The PDK used here is ASAP7 with modified .lib files: the timing, capacitance and power values were changed, while the .lef, .gds and wire RC files are unchanged. All results below are for the modified .lib, and differ from what the original PDK gives.

File: src/rtl/conv_coprocessor_datapath.sv
// 1D convolution coprocessor datapath: loop counters, comparators, MAC, Z write port.
// Optional output saturation when CONV_SAT_EN is defined (truncation otherwise).
module conv_coprocessor_datapath #(
  parameter int DATA_W = 8,
  parameter int ADDR_W = 5,
  parameter int OUT_W  = 16
) (
  input  logic              clk,
  input  logic              rstn,
  input  logic              start,
  input  logic [ADDR_W:0]   size_x,
  input  logic [ADDR_W:0]   size_y,
  input  logic              sel_i,
  input  logic              i_enable,
  input  logic              sel_j,
  input  logic              j_enable,
  input  logic              currentZ_en,
  input  logic              currentZ_clr,
  input  logic              writeZ,
  output logic              comp_i_out,
  output logic              comp_j_out,
  output logic              comp_indexH_out,
  output logic [ADDR_W-1:0] x_addr,
  input  logic [DATA_W-1:0] x_data,
  output logic [ADDR_W-1:0] y_addr,
  input  logic [DATA_W-1:0] y_data,
  output logic              z_we,
  output logic [ADDR_W:0]   z_addr,
  output logic [OUT_W-1:0]  z_data,
  output logic              sat_flag
);

  localparam int ACC_W = 2*DATA_W + ADDR_W + 1;
  localparam int CW    = ADDR_W + 1;
  localparam int DW    = ADDR_W + 2;

  logic             start_q;
  logic             start_rise;
  logic             armed;
  logic [CW-1:0]    i_q;
  logic [CW-1:0]    j_q;
  logic [CW-1:0]    i_d;
  logic [CW-1:0]    j_d;
  logic [CW-1:0]    size_x_q;
  logic [CW-1:0]    size_y_q;
  logic [DW-1:0]    i_lim;
  logic [DW-1:0]    diff;
  logic [ACC_W-1:0] acc;
  logic [ACC_W-1:0] prod;
  logic [OUT_W-1:0] z_val;
  logic             z_clip;
  logic             z_fire;

  assign start_rise = start & ~start_q;
  assign z_fire     = writeZ & armed;

  always_comb begin
    i_d = i_q;
    unique case (1'b1)
      start_rise:         i_d = '0;
      i_enable & sel_i:   i_d = '0;
      i_enable & ~sel_i:  i_d = i_q + CW'(1);
      default:            i_d = i_q;
    endcase
  end

  always_comb begin
    j_d = j_q;
    unique case (1'b1)
      start_rise:         j_d = '0;
      j_enable & sel_j:   j_d = '0;
      j_enable & ~sel_j:  j_d = j_q + CW'(1);
      default:            j_d = j_q;
    endcase
  end

  always_ff @(posedge clk or negedge rstn) begin
    if (!rstn) begin
      start_q  <= 1'b0;
      armed    <= 1'b0;
      size_x_q <= '0;
      size_y_q <= '0;
      i_q      <= '0;
      j_q      <= '0;
    end else begin
      start_q <= start;
      i_q     <= i_d;
      j_q     <= j_d;
      if (start_rise) begin
        armed    <= 1'b1;
        size_x_q <= size_x;
        size_y_q <= size_y;
      end
    end
  end

  // Loop bounds; difference is one bit wider so i-j never wraps silently.
  assign i_lim = DW'(size_x_q) + DW'(size_y_q) - DW'(1);
  assign diff  = DW'(i_q) - DW'(j_q);

  assign comp_i_out      = (size_x_q != '0) & (size_y_q != '0)
                         & (DW'(i_q) < i_lim);
  assign comp_j_out      = j_q < size_x_q;
  assign comp_indexH_out = (j_q <= i_q) & (diff < DW'(size_y_q));

  assign x_addr = j_q[ADDR_W-1:0];
  assign y_addr = diff[ADDR_W-1:0];

  assign prod = ACC_W'(x_data) * ACC_W'(y_data);

  always_ff @(posedge clk or negedge rstn) begin
    if (!rstn) begin
      acc <= '0;
    end else if (currentZ_clr) begin
      acc <= '0;
    end else if (currentZ_en) begin
      acc <= acc + prod;
    end
  end

`ifdef CONV_SAT_EN
  assign z_clip = |acc[ACC_W-1:OUT_W];
  assign z_val  = z_clip ? {OUT_W{1'b1}} : acc[OUT_W-1:0];
`else
  assign z_clip = 1'b0;
  assign z_val  = acc[OUT_W-1:0];
`endif

  // Writes are suppressed until a start edge arms the block after reset.
  always_ff @(posedge clk or negedge rstn) begin
    if (!rstn) begin
      z_we     <= 1'b0;
      z_addr   <= '0;
      z_data   <= '0;
      sat_flag <= 1'b0;
    end else begin
      z_we <= z_fire;
      if (z_fire) begin
        z_addr <= i_q;
        z_data <= z_val;
      end
      if (z_fire & z_clip) begin
        sat_flag <= 1'b1;
      end else if (start_rise) begin
        sat_flag <= 1'b0;
      end
    end
  end

endmodule
File: config.mk
export PLATFORM = asap7
export DESIGN_NAME = conv_coprocessor_datapath
export DESIGN_NICKNAME = d
export VERILOG_FILES = /design/src/rtl/conv_coprocessor_datapath.sv
export SDC_FILE = /design/constraint.sdc
export NUM_CORES = 1
export LEC_CHECK = 0
export BC_NLDM_LIB_FILES = /design/modified/asap7sc7p5t_AO_RVT_FF_nldm_211120.lib /design/modified/asap7sc7p5t_INVBUF_RVT_FF_nldm_220122.lib /design/modified/asap7sc7p5t_OA_RVT_FF_nldm_211120.lib /design/modified/asap7sc7p5t_SIMPLE_RVT_FF_nldm_211120.lib /design/modified/asap7sc7p5t_SEQ_RVT_FF_nldm_220123.lib
export BUFFER_PORTS_ARGS = -buffer_cell BUFx2_ASAP7_75t_R
export CAP_MARGIN = 10
export CELL_PAD_IN_SITES_DETAIL_PLACEMENT = 1
export CELL_PAD_IN_SITES_GLOBAL_PLACEMENT = 2
export CORE_MARGIN = 0.5
export CORE_UTILIZATION = 40
export CORNER = BC
export CTS_CLUSTER_DIAMETER = 20
export DETAILED_ROUTE_END_ITERATION = 12
export PLACE_DENSITY_LB_ADDON = 0.1
export SYNTH_ARGS = -nofsm -noshare
export SYNTH_HDL_FRONTEND = slang
export SYNTH_SLANG_ARGS = --single-unit
File: constraint.sdc
# times in ps, capacitances in fF
create_clock -name clk -period 820 [get_ports clk]
set_input_delay 82 -clock clk [delete_from_list [all_inputs] [get_ports clk]]
set_output_delay 82 -clock clk [all_outputs]
set_load 3 [all_outputs]
File: asap7_excerpts/config.mk
# From asap7/config.mk (excerpt)
# A value set with ?= is a default, which the design's own settings replace.
export DONT_USE_CELLS          = *x1p*_ASAP7* *xp*_ASAP7*
export DONT_USE_CELLS          += SDF* ICG*
export IO_PLACER_H             ?= M4
export IO_PLACER_V             ?= M5
export PLACE_DENSITY ?= 0.60
export MIN_ROUTING_LAYER       ?= M2
export MIN_CLK_ROUTING_LAYER   ?= M4
export MAX_ROUTING_LAYER       ?= M7
File: asap7_excerpts/tech.lef
# From asap7/lef/asap7_tech_1x_201209.lef (excerpt)
LAYER M1
  TYPE ROUTING ;
  DIRECTION VERTICAL ;
  PITCH 0.036 ;
  WIDTH 0.018 ;
END M1
LAYER M2
  TYPE ROUTING ;
  DIRECTION HORIZONTAL ;
  WIDTH 0.018 ;
  PITCH 0.045 0.036 ;
END M2
LAYER M3
  TYPE ROUTING ;
  DIRECTION VERTICAL ;
  PITCH 0.036 ;
  WIDTH 0.018 ;
END M3
LAYER M4
  TYPE ROUTING ;
  DIRECTION HORIZONTAL ;
  PITCH 0.048 ;
  WIDTH 0.024 ;
END M4
LAYER M5
  TYPE ROUTING ;
  DIRECTION VERTICAL ;
  PITCH 0.048 ;
  WIDTH 0.024 ;
END M5
LAYER M6
  TYPE ROUTING ;
  DIRECTION HORIZONTAL ;
  PITCH 0.064 ;
  WIDTH 0.032 ;
END M6
LAYER M7
  TYPE ROUTING ;
  DIRECTION VERTICAL ;
  PITCH 0.064 ;
  WIDTH 0.032 ;
  TYPE ROUTING ;
  DIRECTION VERTICAL ;
END M7
# From asap7/lef/asap7sc7p5t_28_R_1x_220121a.lef (excerpt)
SITE asap7sc7p5t
  CLASS CORE ;
  SIZE 0.054 BY 0.270 ;
END asap7sc7p5t
File: asap7_excerpts/setRC.tcl
# From asap7/setRC.tcl (excerpt)
# kohm/um and fF/um, for estimates until the routed wires are extracted.
set_layer_rc -layer M2 -resistance 4.62311E-02 -capacitance 1.84542E-01
set_layer_rc -layer M3 -resistance 3.63251E-02 -capacitance 1.53955E-01
set_layer_rc -layer M4 -resistance 2.03083E-02 -capacitance 1.89434E-01
set_layer_rc -layer M5 -resistance 1.93005E-02 -capacitance 1.71593E-01
set_layer_rc -layer M6 -resistance 1.18619E-02 -capacitance 1.76146E-01
set_layer_rc -layer M7 -resistance 1.25311E-02 -capacitance 1.47030E-01
set_wire_rc -signal -resistance 3.23151E-02 -capacitance 1.73323E-01
set_wire_rc -clock -resistance 5.13971E-02 -capacitance 1.44549E-01
File: asap7_excerpts/modified/cells.lib
/* Modified .lib (not the original ASAP7 values) */
/* Excerpt of the modified library that the flow read. Cells: for some kinds of gate, the type with
   the most total area after synthesis of run 1. It also covers part of the worst setup path after
   synthesis of run 1. Some of that path's arcs have their delay table, with only the index points
   near the path's slews and loads. Of an arc's conditions, only those that set its delay on the
   path are kept. The other tables are samples, cut to their first index points. All files have the
   units and conditions of the first. Everything else is left out. */
/* /design/modified/asap7sc7p5t_AO_RVT_FF_nldm_211120.lib (modified) */
library (asap7sc7p5t_AO_RVT_FF_nldm_211120) {
  delay_model : table_lookup;
  capacitive_load_unit (1,ff);
  leakage_power_unit : "1pW";
  time_unit : "1ps";
  voltage_unit : "1V";
  input_threshold_pct_fall : 50;
  input_threshold_pct_rise : 50;
  nom_voltage : 0.77;
  output_threshold_pct_fall : 50;
  output_threshold_pct_rise : 50;
  slew_lower_threshold_pct_fall : 10;
  slew_lower_threshold_pct_rise : 10;
  slew_upper_threshold_pct_fall : 90;
  slew_upper_threshold_pct_rise : 90;
  lu_table_template (delay_template_7x7_x1) {
    variable_1 : input_net_transition;
    variable_2 : total_output_net_capacitance;
  }
  cell (AO21x1_ASAP7_75t_R) {
    area : 0.08748;
    leakage_power () {
      value : 59.0509;
    }
    pin (Y) {
      direction : output;
      function : "(A1 * A2) + (B)";
    }
    pin (A1) {
      direction : input;
      capacitance : 0.713009;
      rise_capacitance : 0.713009;
      fall_capacitance : 0.703337;
    }
    pin (A2) {
      direction : input;
      capacitance : 0.729299;
      rise_capacitance : 0.729299;
      fall_capacitance : 0.729101;
    }
    pin (B) {
      direction : input;
      capacitance : 0.729632;
      rise_capacitance : 0.720841;
      fall_capacitance : 0.729632;
    }
  }
  cell (AO221x1_ASAP7_75t_R) {
    area : 0.1458;
    pin (Y) {
      direction : output;
      function : "(A1 * A2) + (B1 * B2) + (C)";
      timing () {
        related_pin : "C";
        timing_sense : positive_unate;
        timing_type : combinational;
        when : "(A1 * !A2 * B1 * !B2)";
        cell_fall (delay_template_7x7_x1) {
          index_1 ("5, 10, 20");
          index_2 ("0.72, 1.44");
          values ( \
            "19.0904, 21.4252", \
            "20.1138, 22.4571", \
            "22.1732, 24.5098" \
          );
        }
      }
    }
    pin (A1) {
      direction : input;
      capacitance : 0.603058;
      rise_capacitance : 0.594412;
      fall_capacitance : 0.603058;
    }
    pin (A2) {
      direction : input;
      capacitance : 0.563744;
      rise_capacitance : 0.560473;
      fall_capacitance : 0.563744;
    }
    pin (B1) {
      direction : input;
      capacitance : 0.656;
      rise_capacitance : 0.655984;
      fall_capacitance : 0.656;
    }
    pin (B2) {
      direction : input;
      capacitance : 0.618224;
      rise_capacitance : 0.618224;
      fall_capacitance : 0.612388;
    }
    pin (C) {
      direction : input;
      capacitance : 0.614574;
      rise_capacitance : 0.605691;
      fall_capacitance : 0.614574;
    }
  }
}
/* /design/modified/asap7sc7p5t_INVBUF_RVT_FF_nldm_220122.lib (modified) */
library (asap7sc7p5t_INVBUF_RVT_FF_nldm_211120) {
  lu_table_template (delay_template_7x7_x1) {
    variable_1 : input_net_transition;
    variable_2 : total_output_net_capacitance;
  }
  cell (BUFx2_ASAP7_75t_R) {
    area : 0.0729;
    leakage_power () {
      value : 47.8382;
    }
    pin (Y) {
      direction : output;
      function : "A";
      timing () {
        related_pin : "A";
        timing_sense : positive_unate;
        timing_type : combinational;
        cell_rise (delay_template_7x7_x1) {
          index_1 ("5, 10");
          index_2 ("5.76, 11.52");
          values ( \
            "20.0168, 28.0872", \
            "21.6169, 29.6859" \
          );
        }
      }
    }
    pin (A) {
      direction : input;
      capacitance : 0.582812;
      rise_capacitance : 0.582812;
      fall_capacitance : 0.582473;
    }
  }
  cell (INVx1_ASAP7_75t_R) {
    area : 0.04374;
    leakage_power () {
      value : 22.8313;
    }
    pin (Y) {
      direction : output;
      function : "!A";
      timing () {
        related_pin : "A";
        timing_sense : negative_unate;
        timing_type : combinational;
        cell_rise (delay_template_7x7_x1) {
          index_1 ("10, 20, 40");
          index_2 ("1.44, 2.88");
          values ( \
            "8.15834, 11.707", \
            "10.7458, 14.9491", \
            "14.3092, 19.9399" \
          );
        }
      }
    }
    pin (A) {
      direction : input;
      capacitance : 0.656367;
      rise_capacitance : 0.656331;
      fall_capacitance : 0.656367;
    }
  }
}
/* /design/modified/asap7sc7p5t_OA_RVT_FF_nldm_211120.lib (modified) */
library (asap7sc7p5t_OA_RVT_FF_nldm_211120) {
  lu_table_template (delay_template_7x7_x1) {
    variable_1 : input_net_transition;
    variable_2 : total_output_net_capacitance;
  }
  cell (OA21x2_ASAP7_75t_R) {
    area : 0.10206;
    leakage_power () {
      value : 89.9787;
    }
    pin (Y) {
      direction : output;
      function : "(A1 * B) + (A2 * B)";
    }
    pin (A1) {
      direction : input;
      capacitance : 0.550338;
      rise_capacitance : 0.543007;
      fall_capacitance : 0.550338;
    }
    pin (A2) {
      direction : input;
      capacitance : 0.577156;
      rise_capacitance : 0.577156;
      fall_capacitance : 0.577095;
    }
    pin (B) {
      direction : input;
      capacitance : 0.566326;
      rise_capacitance : 0.566326;
      fall_capacitance : 0.560034;
    }
  }
  cell (OA221x2_ASAP7_75t_R) {
    area : 0.23328;
    pin (Y) {
      direction : output;
      function : "(A1 * B1 * C) + (A1 * B2 * C) + (A2 * B1 * C) + (A2 * B2 * C)";
      timing () {
        related_pin : "B2";
        timing_sense : positive_unate;
        timing_type : combinational;
        when : "(A1 * !A2 * !B1 * C)";
        cell_fall (delay_template_7x7_x1) {
          index_1 ("10, 20, 40");
          index_2 ("1.44, 2.88");
          values ( \
            "28.7223, 32.0611", \
            "32.2547, 35.5818", \
            "39.3563, 42.718" \
          );
        }
      }
    }
    pin (A1) {
      direction : input;
      capacitance : 0.855998;
      rise_capacitance : 0.855998;
      fall_capacitance : 0.848921;
    }
    pin (A2) {
      direction : input;
      capacitance : 0.912259;
      rise_capacitance : 0.912259;
      fall_capacitance : 0.897788;
    }
    pin (B1) {
      direction : input;
      capacitance : 0.839025;
      rise_capacitance : 0.839025;
      fall_capacitance : 0.832819;
    }
    pin (B2) {
      direction : input;
      capacitance : 0.897992;
      rise_capacitance : 0.897992;
      fall_capacitance : 0.884804;
    }
    pin (C) {
      direction : input;
      capacitance : 0.877183;
      rise_capacitance : 0.875741;
      fall_capacitance : 0.877183;
    }
  }
}
/* /design/modified/asap7sc7p5t_SIMPLE_RVT_FF_nldm_211120.lib (modified) */
library (asap7sc7p5t_SIMPLE_RVT_FF_nldm_250407) {
  lu_table_template (delay_template_7x7) {
    variable_1 : input_net_transition;
    variable_2 : total_output_net_capacitance;
  }
  power_lut_template (power_template_7x7) {
    variable_1 : input_transition_time;
    variable_2 : total_output_net_capacitance;
  }
  cell (AND2x2_ASAP7_75t_R) {
    area : 0.08748;
    cell_leakage_power : 45.6947;
    leakage_power () {
      value : 45.6947;
    }
    pin (Y) {
      direction : output;
      function : "(A * B)";
      timing () {
        related_pin : "A";
        timing_sense : positive_unate;
        timing_type : combinational;
        cell_fall (delay_template_7x7) {
          index_1 ("20, 40, 80");
          index_2 ("1.44, 2.88");
          values ( \
            "17.0415, 18.9829", \
            "21.5702, 23.5972", \
            "27.9844, 30.1806" \
          );
        }
      }
    }
    pin (A) {
      direction : input;
      capacitance : 0.639046;
      rise_capacitance : 0.639046;
      fall_capacitance : 0.626287;
    }
    pin (B) {
      direction : input;
      capacitance : 0.652022;
      rise_capacitance : 0.651037;
      fall_capacitance : 0.652022;
    }
  }
  cell (FAx1_ASAP7_75t_R) {
    area : 0.20412;
    cell_leakage_power : 93.0752;
    leakage_power () {
      value : 93.0752;
    }
    pin (CON) {
      direction : output;
      function : "(!A * !B) + (!A * !CI) + (!B * !CI)";
      internal_power () {
        related_pin : "CI";
        rise_power (power_template_7x7) {
          index_1 ("5, 10, 20");
          index_2 ("0.72, 1.44, 2.88");
          values ( \
            "0.654003, 0.658508, 0.661825", \
            "0.644379, 0.651442, 0.657543", \
            "0.629235, 0.639537, 0.64953" \
          );
        }
      }
    }
    pin (SN) {
      direction : output;
      function : "(A * B * !CI) + (A * !B * CI) + (!A * B * CI) + (!A * !B * !CI)";
    }
    pin (A) {
      direction : input;
      capacitance : 1.90025;
      rise_capacitance : 1.90025;
      fall_capacitance : 1.8985;
    }
    pin (B) {
      direction : input;
      capacitance : 2.08504;
      rise_capacitance : 2.082;
      fall_capacitance : 2.08504;
    }
    pin (CI) {
      direction : input;
      capacitance : 1.5357;
      rise_capacitance : 1.53361;
      fall_capacitance : 1.5357;
    }
  }
  cell (MAJx2_ASAP7_75t_R) {
    area : 0.13122;
    pin (Y) {
      direction : output;
      function : "(A * B) + (A * C) + (B * C)";
      timing () {
        related_pin : "B";
        timing_sense : positive_unate;
        timing_type : combinational;
        when : "(A * !C)";
        cell_fall (delay_template_7x7) {
          index_1 ("40, 80");
          index_2 ("1.44, 2.88, 5.76");
          values ( \
            "33.816, 36.7484, 41.5163", \
            "42.2276, 45.2609, 50.1365" \
          );
        }
      }
    }
    pin (A) {
      direction : input;
      capacitance : 0.613883;
      rise_capacitance : 0.613883;
      fall_capacitance : 0.613598;
    }
    pin (B) {
      direction : input;
      capacitance : 1.16315;
      rise_capacitance : 1.15287;
      fall_capacitance : 1.16315;
    }
    pin (C) {
      direction : input;
      capacitance : 1.00167;
      rise_capacitance : 0.999294;
      fall_capacitance : 1.00167;
    }
  }
  cell (NAND2x1_ASAP7_75t_R) {
    area : 0.08748;
    cell_leakage_power : 48.195;
    leakage_power () {
      value : 48.195;
    }
    pin (Y) {
      direction : output;
      function : "(!A) + (!B)";
      timing () {
        related_pin : "B";
        timing_sense : negative_unate;
        timing_type : combinational;
        cell_fall (delay_template_7x7) {
          index_1 ("10, 20, 40");
          index_2 ("1.44, 2.88");
          values ( \
            "6.67889, 9.18511", \
            "8.2657, 11.4738", \
            "10.1907, 14.4341" \
          );
        }
      }
    }
    pin (A) {
      direction : input;
      capacitance : 1.03582;
      rise_capacitance : 1.03582;
      fall_capacitance : 1.0035;
    }
    pin (B) {
      direction : input;
      capacitance : 1.03733;
      rise_capacitance : 1.03578;
      fall_capacitance : 1.03733;
    }
  }
  cell (NOR2x1_ASAP7_75t_R) {
    area : 0.08748;
    cell_leakage_power : 36.6983;
    leakage_power () {
      value : 36.6983;
    }
    pin (Y) {
      direction : output;
      function : "(!A * !B)";
      timing () {
        related_pin : "A";
        timing_sense : negative_unate;
        timing_type : combinational;
        cell_rise (delay_template_7x7) {
          index_1 ("5, 10, 20");
          index_2 ("0.72, 1.44");
          values ( \
            "7.75681, 9.91643", \
            "9.1501, 11.3786", \
            "10.9451, 13.6021" \
          );
        }
      }
    }
    pin (A) {
      direction : input;
      capacitance : 0.882446;
      rise_capacitance : 0.852728;
      fall_capacitance : 0.882446;
    }
    pin (B) {
      direction : input;
      capacitance : 0.894394;
      rise_capacitance : 0.894394;
      fall_capacitance : 0.892806;
    }
  }
  cell (OR2x2_ASAP7_75t_R) {
    area : 0.08748;
    pin (Y) {
      direction : output;
      function : "(A) + (B)";
      timing () {
        related_pin : "A";
        timing_sense : positive_unate;
        timing_type : combinational;
        cell_fall (delay_template_7x7) {
          index_1 ("5, 10, 20, 40");
          index_2 ("1.44, 2.88");
          values ( \
            "20.609, 23.6559", \
            "22.0796, 25.1239", \
            "24.8508, 27.8964", \
            "29.1163, 32.2633" \
          );
        }
      }
    }
    pin (A) {
      direction : input;
      capacitance : 0.505225;
      rise_capacitance : 0.49413;
      fall_capacitance : 0.505225;
    }
    pin (B) {
      direction : input;
      capacitance : 0.503397;
      rise_capacitance : 0.503397;
      fall_capacitance : 0.502894;
    }
  }
  cell (OR3x1_ASAP7_75t_R) {
    area : 0.08748;
    cell_leakage_power : 54.605;
    leakage_power () {
      value : 54.605;
    }
    pin (Y) {
      direction : output;
      function : "(A) + (B) + (C)";
    }
    pin (A) {
      direction : input;
      capacitance : 0.575252;
      rise_capacitance : 0.575252;
      fall_capacitance : 0.574171;
    }
    pin (B) {
      direction : input;
      capacitance : 0.539605;
      rise_capacitance : 0.529285;
      fall_capacitance : 0.539605;
    }
    pin (C) {
      direction : input;
      capacitance : 0.568716;
      rise_capacitance : 0.557183;
      fall_capacitance : 0.568716;
    }
  }
  cell (TIEHIx1_ASAP7_75t_R) {
    area : 0.04374;
    cell_leakage_power : 0.44972;
    leakage_power () {
      value : 0.44972;
    }
    pin (H) {
      direction : output;
      function : "1";
    }
  }
  cell (XNOR2x2_ASAP7_75t_R) {
    area : 0.16038;
    cell_leakage_power : 94.1626;
    leakage_power () {
      value : 94.1626;
    }
    pin (Y) {
      direction : output;
      function : "(A * B) + (!A * !B)";
      timing () {
        related_pin : "A";
        timing_sense : non_unate;
        timing_type : combinational;
        cell_rise (delay_template_7x7) {
          index_1 ("5, 10");
          index_2 ("1.44, 2.88");
          values ( \
            "18.8691, 20.9325", \
            "19.9205, 21.9888" \
          );
        }
      }
      internal_power () {
        related_pin : "B";
        rise_power (power_template_7x7) {
          index_1 ("5, 10, 20");
          index_2 ("1.44, 2.88, 5.76");
          values ( \
            "1.10188, 1.11927, 1.13403", \
            "1.09136, 1.10771, 1.12337", \
            "1.08498, 1.10165, 1.11746" \
          );
        }
      }
    }
    pin (A) {
      direction : input;
      capacitance : 1.26622;
      rise_capacitance : 1.25872;
      fall_capacitance : 1.26622;
    }
    pin (B) {
      direction : input;
      capacitance : 1.18678;
      rise_capacitance : 1.18678;
      fall_capacitance : 1.07431;
    }
  }
}
/* /design/modified/asap7sc7p5t_SEQ_RVT_FF_nldm_220123.lib (modified) */
library (asap7sc7p5t_SEQ_RVT_FF_nldm_220123) {
  lu_table_template (delay_template_7x7) {
    variable_1 : input_net_transition;
    variable_2 : total_output_net_capacitance;
  }
  power_lut_template (passive_power_template_7x1) {
    variable_1 : input_transition_time;
  }
  cell (DFFASRHQNx1_ASAP7_75t_R) {
    area : 0.37908;
    leakage_power () {
      value : 141.097;
    }
    pin (QN) {
      direction : output;
      function : "IQN";
      timing () {
        related_pin : "CLK";
        timing_sense : non_unate;
        timing_type : rising_edge;
        cell_rise (delay_template_7x7) {
          index_1 ("5, 10, 20");
          index_2 ("0.72, 1.44, 2.88");
          values ( \
            "42.8549, 46.9519, 53.7143", \
            "44.6124, 48.7212, 55.4867", \
            "47.7535, 51.8627, 58.6277" \
          );
        }
      }
    }
    pin (CLK) {
      direction : input;
      capacitance : 0.578625;
      rise_capacitance : 0.578625;
      fall_capacitance : 0.578402;
      internal_power () {
        when : "(!D * !RESETN * !SETN * !QN)";
        rise_power (passive_power_template_7x1) {
          index_1 ("5, 10");
          values ( \
            "0.3345, 0.32966" \
          );
        }
      }
    }
    pin (D) {
      direction : input;
      capacitance : 0.716943;
      rise_capacitance : 0.716943;
      fall_capacitance : 0.713588;
    }
    pin (RESETN) {
      direction : input;
      capacitance : 0.923345;
      rise_capacitance : 0.923345;
      fall_capacitance : 0.920348;
    }
    pin (SETN) {
      direction : input;
      capacitance : 1.33913;
      rise_capacitance : 1.33643;
      fall_capacitance : 1.33913;
    }
    ff (IQN,IQNN) {
      clear : "!SETN";
      clocked_on : "CLK";
      next_state : "!D";
      preset : "!RESETN";
    }
  }
}
(results with the modified .lib)
* Word-level counts from Yosys, hierarchy flattened
Cells that the tools add are included.
** Storage, ports and cells
- Bits in registers :: 71
- Input bits :: 38
- Logic and storage cells :: 44
** Cells by class
- $add $sub $neg :: 6
- Multiply operators :: 1
- Order comparisons :: 4
- Multiplexer cells :: 4
- Bitwise gates (word level) :: 12
- Reductions and logical operators :: 7
** Operators with widths (count)
- 2-to-1 mux 22 bit :: 2
- one-hot mux 6 bit (2 select lines) :: 2
- adder 22 x 16 -> 22 bit :: 1
- multiplier 8 x 8 -> 16 bit :: 1
- adder 6 x 1 -> 6 bit, second input constant :: 2
- nonzero test 6 bit :: 2
- AND 1 bit :: 9
- adder 6 x 6 -> 7 bit :: 1
- less-than comparator 6 x 7 -> 1 bit :: 1
- less-than comparator 7 x 6 -> 1 bit :: 1
- subtractor 6 x 6 -> 7 bit :: 1
- subtractor 7 x 1 -> 7 bit, second input constant :: 1
- less-or-equal comparator 6 bit :: 1
- less-than comparator 6 bit :: 1
- nonzero test 2 bit :: 3
- OR reduction 2 bit :: 2
- NOT 1 bit :: 3

* Longest topological paths before layout
Gate-level depths: netlist of run 1.
- Word-level depth :: 4
- Mapped depth :: 22
- Mapped depth without buffers :: 21

* Least setup slack after synthesis of run 1
No wires, ideal clock.
- Path kind :: in2reg
- Start point :: in y_data[1]
- End point :: reg acc[15]
- Setup time :: 17.2 ps
- Data arrival time :: 633.2 ps
- Setup slack :: 169.6 ps
- Cell stages on the path :: 18
- Path buffers :: 1
- Cells stage by stage :: BUFx2 -> NAND2x1 -> FAx1 -> INVx1 -> FAx1 -> AND2x2 -> FAx1 -> FAx1 -> FAx1 -> MAJx2 -> OA221x2 -> OR2x2 -> AO221x1 -> AO21x1 -> AOI21x1 -> OA21x2 -> OA211x2 -> OR3x1
** Between the ends
- Longest elaborated chain between the ends :: 4
** RTL lines
- start, declared :: line 26 : input logic [DATA_W-1:0] y_data,
- multiplier 8 x 8 -> 16 bit :: line 109 : assign prod = ACC_W'(x_data) * ACC_W'(y_data);
- adder 22 x 16 -> 22 bit :: line 117 : acc <= acc + prod;
- 2-to-1 mux 22 bit :: line 116 : end else if (currentZ_en) begin
- 2-to-1 mux 22 bit :: line 114 : end else if (currentZ_clr) begin
- end signal, assigned :: line 117
- end, declared :: line 48 : logic [ACC_W-1:0] acc;
Every way passes these cells. The select of a mux whose other input is x is not followed.
A chain may end at the register's enable or synchronous reset.

* Worst setup path in the final report of run 1
Same ends and word-level chain as after synthesis.

* Use of the excerpt's cells after synthesis of run 1
** Cells by type
- DFFASRHQNx1 :: count 65, area 24.640 µm²
- FAx1 :: count 54, area 11.022 µm²
- XNOR2x2 :: count 42, area 6.736 µm²
- AND2x2 :: count 67, area 5.861 µm²
- INVx1 :: count 124, area 5.424 µm²
- NAND2x1 :: count 54, area 4.724 µm²
- OA21x2 :: count 41, area 4.184 µm²
- MAJx2 :: count 27, area 3.543 µm²
- AO21x1 :: count 40, area 3.499 µm²
- BUFx2 :: count 39, area 2.843 µm²
- NOR2x1 :: count 22, area 1.925 µm²
- OR3x1 :: count 14, area 1.225 µm²
- OR2x2 :: count 11, area 0.962 µm²
- AO221x1 :: count 4, area 0.583 µm²
- OA221x2 :: count 1, area 0.233 µm²
- TIEHIx1 :: count 1, area 0.044 µm²
- types not in the excerpt (18) :: count 109, area 13.239 µm²
- all cells :: count 715, area 90.688 µm²

* Cell delays on the worst setup path before layout of run 1
No wires, ideal clock.
** Launch
- Path kind :: in2reg
- Input arrival :: 82.0 ps
** Arc by arc
- BUFx2 :: timing arc A to Y, edge in and out rise to rise, input transition 0.0 ps, fanout 10, output load 8.59 fF, arc delay 22.4 ps
- NAND2x1 :: timing arc B to Y, edge in and out rise to fall, input transition 29.4 ps, fanout 1, output load 2.09 fF, arc delay 10.8 ps
- FAx1 :: timing arc B to CON, edge in and out fall to rise, input transition 14.3 ps, fanout 1, output load 1.90 fF, arc delay 26.7 ps
- FAx1 :: timing arc CON to SN, edge in and out rise to fall, input transition 45.2 ps, fanout 1, output load 0.66 fF, arc delay 15.6 ps
- INVx1 :: timing arc A to Y, edge in and out fall to rise, input transition 27.2 ps, fanout 1, output load 1.53 fF, arc delay 12.3 ps
- FAx1 :: timing arc CI to SN, edge in and out rise to fall, input transition 15.0 ps, fanout 6, output load 4.31 fF, arc delay 83.2 ps
- AND2x2 :: timing arc A to Y, edge in and out fall to fall, input transition 72.5 ps, fanout 1, output load 1.90 fF, arc delay 27.5 ps
- FAx1 :: timing arc A to SN, edge in and out fall to fall, input transition 9.1 ps, fanout 4, output load 4.64 fF, arc delay 86.0 ps
- FAx1 :: timing arc A to CON, edge in and out fall to rise, input transition 79.0 ps, fanout 1, output load 1.53 fF, arc delay 36.7 ps
- FAx1 :: timing arc CI to CON, edge in and out rise to fall, input transition 49.5 ps, fanout 2, output load 2.33 fF, arc delay 33.1 ps
- MAJx2 :: timing arc B to Y, edge in and out fall to fall, input transition 44.0 ps, fanout 2, output load 1.89 fF, arc delay 35.6 ps
- OA221x2 :: timing arc B2 to Y, edge in and out fall to fall, input transition 12.5 ps, fanout 1, output load 0.51 fF, arc delay 27.4 ps
- OR2x2 :: timing arc A to Y, edge in and out fall to fall, input transition 10.4 ps, fanout 2, output load 1.88 fF, arc delay 23.1 ps
- AO221x1 :: timing arc C to Y, edge in and out fall to fall, input transition 11.3 ps, fanout 2, output load 1.33 fF, arc delay 22.4 ps
- AO21x1 :: timing arc A1 to Y, edge in and out fall to fall, input transition 11.7 ps, fanout 2, output load 2.68 fF, arc delay 19.7 ps
- AOI21x1 :: timing arc A2 to Y, edge in and out fall to rise, input transition 15.1 ps, fanout 1, output load 0.54 fF, arc delay 8.3 ps
- OA21x2 :: timing arc A1 to Y, edge in and out rise to rise, input transition 16.8 ps, fanout 2, output load 1.64 fF, arc delay 23.2 ps
- OA211x2 :: timing arc A1 to Y, edge in and out rise to rise, input transition 12.0 ps, fanout 1, output load 0.58 fF, arc delay 23.4 ps
- OR3x1 :: timing arc A to Y, edge in and out rise to rise, input transition 9.1 ps, fanout 1, output load 0.72 fF, arc delay 13.8 ps
** At the end point
- Data arrival time :: 633.2 ps
- Data required time :: 802.8 ps
- Setup slack :: 169.6 ps

(results with the modified .lib)
==> results.cfg, run 1 <==
[status]
status = finished, final reports clean

[yosys]
avgSynthCellArea_sq_um = 0.127
ys_seq_area_share_pct = 27.2
synth_seq_cells = 65
syn_area_sq_um = 90.7
synth_cells = 715
synth_compound_area_share_pct = 15.1
synth-xor-area-share_pct = 11.5
synthesis.yosys.warnings = 1
synth_fa_ha_area_share_pct = 16.1
synth_comb_area_leader = simple AND/OR/NAND/NOR gates
synth_simple_gate_area_share_pct = 20.7
synth.distinct_cells = 34

[cells_and_area]
drive_above_1_share_pct = 38.4
num-nets-final = 916
antennaDiodeCount = 0
area_growth_pct = 11.0
final_cell_area_sq_um = 101

[grt]
grt_max_degree = 36
grt_pass1_vias = 6197
grt_overflow = 0
grt_pass1_wl_um = 3020
grt_usage_pct = 8.93

[clock_tree]
htreeDepth = 3
cts.sinks = 65
cts.clk_slew.worst_paths_ps = 17
cts_root_buf = BUFx4
cts_resized = 0
cts_setup_buffers = 0
cts_hold_buffers = 0
cts_buffer_depth = 2
clock_latency_ps = 49
cts_tree = built
numCtsBuffers = 9

[critical_path]
reg2reg_slack_ps = 219
ff2ff_path_depth = 17
cp_max_fo = 11
cp-start-kind = input pin
critPathCaptureType = register
crit_family = adder cells
worstPathArrival_ps = 641
path_buf_inv = 2
worstReg2RegStart = acc[5]
worstPathCellList = BUFx2 -> AND2x2 -> FAx1 -> INVx1 -> FAx1 -> XOR2x2 -> FAx1 -> FAx1 -> FAx1 -> MAJx2 -> OA221x2 -> OR2x2 -> AO221x1 -> AO21x1 -> AOI21x1 -> OA21x2 -> OA211x2 -> OR3x1
slowest_delay_ps = 92
worst-setup-path-type = in2reg
timing.rr.end = acc[15]
required_ps = 853
cp_common_cell = FAx1
slowest_stage = FAx1

[place]
hpwl_um = 1550
placed_area_sq_um = 99.2
portBuffers = 73
gp_congestion = 0.558

[floorplanning]
coreArea_sq_um = 223
io_pins = 75
fp.dieArea_sq_um = 258
rows = 55
dieWidth_um = 16.1
die_h_um = 16.1
initial_utilization_pct = 40.7

[routing]
postRouteAntennaNets = 0
dr.first_iter.drc_count = 152
drc = 0
drt-vias-per-instance = 6.44
drt_wl_total_um = 1810
firstDrtPassIters = 4
routedWlPerCell_um = 1.93
vias = 6037

[worst_hold_path]
min_to = start_q
hold_depth = 1
hp-class = in2reg
worstHoldStart = start

[power_and_ir_drop]
cellLeakagePower_nw = 38.2
ir_worst_vdd_v = 0.00195
total_power_uw = 863
power_density_nw_per_um2 = 8580

[timing]
tightest_slew_ps = 158
fin_crit_sh_pct = 74.1
fin_skew_ps = 3.24
maxSlewHeadroom_pct = 50.5
rsz0062_at_grt = false
finalSetupViolations = 0
final-hold-violation-count = 0
tns_ps = 0
hold_ws_ps = 40.6
maxSlewViolCount = 0
fin_crit_ps = 608
max_freq_mhz = 1650

[flow_run]
cap_violations = 0
cell families after synthesis:
logic type | after synthesis
simple gates | 211
flops | 65
fa+ha+maj | 81
xor+xnor | 65
compound gates | 126
buf+inv | 165
other cells | 2
sequential cells by signal, summed over array words and instances, names as in the netlist, 6 cells and up:
register,flops
acc,16
i_q,6
j_q,6
size_x_q,6
size_y_q,6
z_addr,6
z_data,16
stage by stage:
stage	instances	util, %	setup slack (ps)
after floorplan	779	-	170
after global placement	923	44.5	173
after detailed placement	923	44.5	160
after CTS	938	45.2	213
after global routing	938	45.2	193
final	938	45.2	212
power breakdown:
part	leakage, nW	internal, mW	switching, mW
Sequential	5.35	0.119	0.0210
Combinational	32.2	0.336	0.295
Clock	0.635	0.0448	0.0469
Total	38.2	0.500	0.363
worst max path at each step:
stage / slack [ps] / from / depth (start not counted) / endpoint
3_5_place_dp: 160 / y_data[1] / 18 / acc[15]
4_1_cts: 213 / y_data[1] / 18 / acc[15]
6_report: 212 / y_data[1] / 18 / acc[15]
5_1_grt: 193 / y_data[1] / 18 / acc[15]
2_1_floorplan: 170 / y_data[1] / 18 / acc[15]
3_3_place_gp: 173 / y_data[1] / 18 / acc[15]
cell usage after synthesis, drive strengths merged:
library cell	number	area share, %
INV	124	6.0
AND2	67	6.5
DFFASRHQN	65	27
FA	54	12
NAND2	54	5.2
XNOR2	45	8.0
BUF	41	3.3
OA21	41	4.6
AO21	40	3.9
AND3	28	2.7
MAJ	27	3.9
NOR2	22	2.1
XOR2	20	3.5
OA211	14	1.8
OR3	14	1.4
OR2	11	1.1
OAI21	7	0.90
AND4	6	0.68
AOI21	6	0.77
OR4	6	0.68
AO221	4	0.64
AO22	3	0.43
OA22	3	0.48
OAI22	3	0.48
AOI211	2	0.39
NOR3	2	0.35
AO211	1	0.26
AO222	1	0.19
OA221	1	0.26
OR5	1	0.13
TIEHI	1	0.048
TIELO	1	0.048
layout make-up:
cell class	count	area, sq um
clock inverters	2	0.175
fillers	1520	122
repair buffers	75	5.50
tie cells	66	2.89
multi-input cells	483	57.5
well taps	110	3.21
inverters	124	5.42
clock buffers	13	1.34
flip-flops and latches	65	24.6
per-layer routing:
layer | wire [um] | vias to the layer above | GRT usage (%)
M1 | - | 2285 | -
M2 | 690 | 3524 | 18.9
M3 | 1010 | 172 | 20.4
M4 | 57 | 56 | 1.33
M5 | 51 | 0 | 2.39
M6 | 0 | 0 | 0
M7 | 0 | - | 0
cells in the final DEF, fill, tap and decap left out, drive strengths merged:
master,n
OA22,3
OAI22,3
AO222,1
OR2,11
OR5,1
XOR2,20
OA221,1
OR3,14
DFFASRHQN,65
OAI21,7
NOR3,2
XNOR2,45
AOI21,6
TIELO,1
AOI211,2
TIEHI,65
NAND2,54
AO22,3
AO21,40
OA211,14
BUF,88
AND4,6
AND2,67
AO211,1
MAJ,27
OA21,41
OR4,6
AND3,28
NOR2,22
FA,54
INV,126
AO221,4
Power figures use the tool's default switching activity.
==> inputs of run 2 (changes only) <==
- clock period: 820 -> 570 ps (I/O delays scaled with it)
(results with the modified .lib)
==> run 2 against run 1 <==
- register-to-register slack worse by 200 ps
- first-iteration DRC count is 4.6% lower
- cell area is 1.7% higher
- largest cell class unchanged
==> results.cfg, run 2 (synthesis gave the netlist of run 1 again) <==
[floorplanning]
die_h_um = 16.1
io_pins = 75
rows = 55
coreArea_sq_um = 223
fp.dieArea_sq_um = 258
dieWidth_um = 16.1
initial_utilization_pct = 40.7

[cells_and_area]
antennaDiodeCount = 0
final_cell_area_sq_um = 102
mostFrequentLayoutCell = INVx1
area_growth_pct = 12.9
num-nets-final = 934
final.fill_count = 1525
seq_area_sq_um = 24.6
multi_input_area_sq_um = 57.6
mostFrequentLayoutCells = INVx1, BUFx2, AND2x2
drive_above_1_share_pct = 40.1
reg_top3 = acc x16, z_data x16

[grt]
grt_usage_pct = 8.93
grt_pass1_wl_um = 3040
grt_max_degree = 48
grt_pass1_vias = 6248
grt_overflow = 0
busiest_layer = M3
grtUsagem3_pct = 20.3
m2_usage_pct = 19.6
m4_usage_pct = 1.21

[critical_path]
cp_common_cell = FAx1
worstPathArrival_ps = 584
slowest_delay_ps = 67
worstPathCellList = FAx1 -> INVx1 -> FAx1 -> BUFx3 -> INVx1 -> AND2x2 -> OA21x2 -> NOR2x1 -> XNOR2x2 -> NAND2x1 -> FAx1 -> FAx1 -> MAJx2 -> OA221x2 -> OR2x2 -> AO221x1 -> AO21x2 -> AOI21x1 -> OA21x2 -> OA211x2 -> OR3x1
required_ps = 604
critPathCaptureType = register
slowest_stage = DFFASRHQNx1
cp_max_fo = 6
worst-setup-path-type = reg2reg
cp-start-kind = register

[routing]
vias = 6222
wl_m2_um = 714
postRouteAntennaNets = 0
dr.first_iter.drc_count = 145
m3_length_um = 1020
routedWlPerCell_um = 1.92
wl_m4_um = 62
drc = 0
drt-vias-per-instance = 6.50
drt_wl_total_um = 1840
firstDrtPassIters = 2

[timing]
fin_crit_ps = 550
fin_crit_sh_pct = 96.5
maxSlewHeadroom_pct = 42.8
finalSetupViolations = 0
tightest_slew_ps = 183
final-hold-violation-count = 0
maxSlewViolCount = 0
max_freq_mhz = 1820
rsz0062_at_grt = false
fin_skew_ps = 2.89

[clock_tree]
cts_buffer_depth = 2
numCtsBuffers = 9
clock_latency_ps = 49
cts.clk_slew.worst_paths_ps = 18
cts_root_buf = BUFx4
cts_resized = 0
htreeDepth = 3
cts_tree = built
cts.sinks = 65

[power_and_ir_drop]
power_frac_comb_pct = 74.5
power_frac_seq_pct = 15.5
ir_worst_vdd_v = 0.00277
clock_power_share_pct = 10.0
p_sw_uw = 532
internal-power_uw = 769
switching_share_pct = 40.9
total_power_mw = 1.30
power_density_nw_per_um2 = 12700
cellLeakagePower_nw = 39.2

[place]
portBuffers = 73
hpwl_um = 1550
gp_congestion = 0.557
placed_area_sq_um = 101

[worst_hold_path]
hp-class = in2async

[flow_run]
cap_violations = 0

[status]
status = finished, final reports clean
run 2: cell types whose count changed in the layout (fill, tap and decap cells not counted), sizes merged:
cell | previous run | this run
INV | 126 | 127
BUF | 88 | 106
run 2: power by group through the flow:
stage          combinational (mW)  sequential (mW)  clock, mW
6_report                    0.969            0.201      0.131
3_3_place_gp                0.958            0.205          0
5_1_grt                      1.01            0.204      0.138
3_5_place_dp                0.967            0.206          0
4_1_cts                     0.968            0.202      0.133
2_1_floorplan               0.832            0.196          0
run 2: worst paths after layout:
check	from	slack, ps	cells past startpoint	endpoint
min in group clk	start	15	1	start_q
worst max-delay path	acc[4]	20	21	acc[15]
worst max register to register	acc[4]	20	21	acc[15]
max in group asynchronous	rstn	451	2	j_q[1]
worst min-delay path	rstn	11	1	z_data[13]
worst min register to register	armed	42	1	armed
run 2: layout make-up:
cell class                      instances  share of cell area, %
Multi-Input combinational cell        483                   56.3
Tie cell                               66                   2.82
Tap cell                              110                   3.13
Timing Repair Buffer                   93                   6.91
Clock inverter                          3                  0.214
Sequential cell                        65                   24.1
Clock buffer                           13                   1.27
Inverter                              124                   5.30
run 2: per-layer routing:
| layer | part of all wire (%) | vias to the layer above |
|---|---|---|
| M1 | - | 2322 |
| M2 | 39 | 3649 |
| M3 | 56 | 195 |
| M4 | 3.4 | 54 |
| M5 | 2.1 | 2 |
| M6 | 0 | 0 |
| M7 | 0 | - |
run 2: repair_timing:
action | in CTS | in global routing
setup buffers | 0 | 1
hold endpoints to repair | 0 | 0
hold buffers | 0 | 0
endpoints found under the setup margin | 0 | 1
run 2: stage by stage:
stage | setup TNS (ps) | std cells | setup slack, ps | hold slack, ps | utilization [%]
global placement | -4.57 | 940 | -4.57 | 40.8 | 45.2
global route | 0 | 957 | 1.85 | 11.6 | 45.9
floorplan | -37.8 | 779 | -37.8 | 37.4 | -
CTS | 0 | 956 | 13.0 | 11.9 | 45.9
detailed placement | -11.2 | 940 | -11.2 | 41.2 | 45.2
finish | 0 | 957 | 19.7 | 10.9 | 45.9
run 2: critical path: cells and delay by family, from the launching register on:
family                   cells  cell delay [ps]
AND/OR/NAND/NOR              5               74
flip-flops                   1               67
buffers and inverters        3               50
XOR/XNOR                     1               24
adder cells (fa/ha/maj)      5              172
AO/OA/AOI/OAI                7              145
==> inputs of run 3 (changes only) <==
- ABC_AREA: unset -> 1
- CORE_UTILIZATION: 40 -> 39
- CTS_CLUSTER_SIZE: unset -> 14
(results with the modified .lib)
==> run 3 against run 2 <==
- clock skew grew 0.085 ps
- die area grew 1.3%
- sequential share of layout area is 0.69 points higher
- register-to-register slack improved by 20 ps
- area after synthesis fell by 1.2%
- cell area shrank 2.8%
- setup slack better by 20 ps
- total power fell by 6.2%
- cell count is 0.73% lower
==> results.cfg, run 3 <==
[status]
status = finished, final reports clean

[critical_path]
cp_common_cell = FAx1
worstPathCellList = FAx1 -> INVx1 -> FAx1 -> NAND3x1 -> INVx1 -> FAx1 -> FAx1 -> FAx1 -> INVx1 -> NAND2x1 -> AOI22x1 -> NAND2x1 -> AOI22x1 -> NAND2x1 -> INVx1 -> AO21x1 -> AOI21x1 -> OAI21x1 -> OAI21x1
slowest_stage = FAx1
cp_num_cells = 19
required_ps = 603
cp_max_fo = 3
critPathCaptureType = register
ff2ff_path_depth = 19
cp-start-kind = register
worstPathArrival_ps = 564
slowest_delay_ps = 74
worst-setup-path-type = reg2reg
crit_family = adder cells
path_buf_inv = 4

[yosys]
syn_area_sq_um = 89.6
synthesis.yosys.warnings = 1
synth_flop_cell = DFFASRHQNx1
yosys.area.top_type = DFFASRHQNx1
synth_seq_cells = 65
synth_cells = 722
yosysTopAreaCellShare_pct = 27.5
synthTopCellsByArea = DFFASRHQNx1, FAx1, NAND2x1, INVx1, AO21x1
yosys.cell_count.top_type = INVx1
avgSynthCellArea_sq_um = 0.124
synth.distinct_cells = 40
async_reset_ff_share_pct = 100
ys_seq_area_share_pct = 27.5
synth_common_cells = INVx1, NAND2x1, DFFASRHQNx1

[routing]
drc = 0
dr.first_iter.drc_count = 136
drt_wl_total_um = 1810
firstDrtPassIters = 4
vias = 5898
postRouteAntennaNets = 0
drt-vias-per-instance = 6.21
routedWlPerCell_um = 1.91

[timing]
fin_skew_ps = 2.98
rsz0062_at_grt = false
finalSetupViolations = 0
maxSlewHeadroom_pct = 50.4
fin_crit_sh_pct = 93.1
hold_ws_ps = 9.15
fin_crit_ps = 531
tightest_slew_ps = 159
final-hold-violation-count = 0
tns_ps = 0
maxSlewViolCount = 0
max_freq_mhz = 1880

[power_and_ir_drop]
ir_worst_vdd_v = 0.00240
power_frac_comb_pct = 72.5
clock_power_share_pct = 10.9
power_density_nw_per_um2 = 12300
internal-power_uw = 627
switching_share_pct = 48.6
cellLeakagePower_nw = 36.8
power_frac_seq_pct = 16.6
p_sw_uw = 593

[floorplanning]
fp.dieArea_sq_um = 261
rows = 55
io_pins = 75
initial_utilization_pct = 40.1
dieWidth_um = 16.2
die_h_um = 16.2
coreArea_sq_um = 224

[clock_tree]
cts_hold_buffers = 0
cts_tree = built
cts_buffer_depth = 2
numCtsBuffers = 9
htreeDepth = 3
cts.clk_slew.worst_paths_ps = 21
cts_root_buf = BUFx4
clock_latency_ps = 49
cts_resized = 0
cts_setup_buffers = 0
cts.sinks = 65

[grt]
grt_pass1_vias = 5967
grt_max_degree = 46
grt_pass1_wl_um = 2990
grt_overflow = 0
grt_usage_pct = 8.83

[cells_and_area]
utilization_pct = 44.5
reg_top3 = acc x16, z_data x16
seq_area_sq_um = 24.6
drive_above_1_share_pct = 27.5
antennaDiodeCount = 0
area_growth_pct = 11.1
multi_input_area_sq_um = 55.4
mostFrequentLayoutCells = INVx1, NAND2x1, BUFx2
num-nets-final = 927
mostFrequentLayoutCell = INVx1
final.fill_count = 1541

[place]
hpwl_um = 1580
portBuffers = 73
gp_congestion = 0.587

[worst_hold_path]
hp-class = in2async

[flow_run]
cap_violations = 0
## run 3: cell types whose count changed after synthesis, sizes merged, moves of 13 or more
cell / delta
NOR2: +18
AO32: +13
NAND2: +35
OR3: -14
XNOR2: -31
AO21: +21
INV: +23
MAJ: -23
NAND3: +14
OA21: -34
## run 3: worst reg2reg max path, stage by stage, from the launching register on
cell	delay (ps)
DFFASRHQNx1	61
FAx1	48
INVx1	13
FAx1	70
NAND3x1	38
INVx1	15
FAx1	74
FAx1	31
FAx1	35
INVx1	11
NAND2x1	13
AOI22x1	11
NAND2x1	13
AOI22x1	12
NAND2x1	13
INVx1	6
AO21x1	18
AOI21x1	10
OAI21x1	13
OAI21x1	8
## run 3: worst paths after layout
kind,endpoint,slack (ps),startpoint
worst max-delay path,acc[13],39,acc[4]
worst min-delay path,z_data[15],9,rstn
worst max register to register,acc[13],39,acc[4]
worst min register to register,z_addr[2],51,z_addr[2]
max in group asynchronous,size_y_q[5],455,rstn
min in group clk,start_q,11,start
## run 3: cells by family (layout without fill, tap and decap cells)
logic type / count (synthesis) / count (layout) / synth area share, %
and+or+nand+nor: 255 / 255 / 27.4
xor gates and xnor gates: 44 / 44 / 7.91
other: 2 / 66 / 0.0976
adders and majority gates: 58 / 58 / 12.9
buffers and inverters: 183 / 237 / 10.6
DFF: 65 / 65 / 27.5
AOI/OAI and AO/OA: 115 / 115 / 13.6
## run 3: layout make-up
class | count | area share [%]
clock inverter | 7 | 0.659
sequential | 65 | 24.8
timing repair buffer | 74 | 5.43
tie | 66 | 2.90
clock buffer | 9 | 0.923
tap | 110 | 3.22
inverter | 147 | 6.49
multi-input combinational | 472 | 55.6
## run 3: power by group through the flow
stage,clock (mW),combinational (mW),sequential [mW]
after global routing,0.140,0.933,0.205
after detailed placement,0,0.894,0.207
final,0.133,0.885,0.202
after global placement,0,0.885,0.207
after floorplan,0,0.800,0.199
after CTS,0.135,0.894,0.203
## run 3: per-stage QoR
| stage | setup WS [ps] | cells | area (sq um) | power (mW) |
|---|---|---|---|---|
| final | 39.5 | 950 | 99.6 | 1.22 |
| after global routing | 13.3 | 950 | 99.6 | 1.28 |
| after CTS | 34.3 | 950 | 99.6 | 1.23 |
| after detailed placement | 3.20 | 934 | 98.0 | 1.10 |
| after global placement | 10.2 | 934 | 98.0 | 1.09 |
| after floorplan | 44.6 | 786 | 92.4 | 0.999 |
## run 3: routing by layer
metal	track usage [%]	vias up	wire length, um
M7	0	-	0
M6	0	0	0
M5	1.73	0	36
M4	1.48	48	90
M3	18.5	215	934
M2	21.2	3369	751
M1	-	2266	-
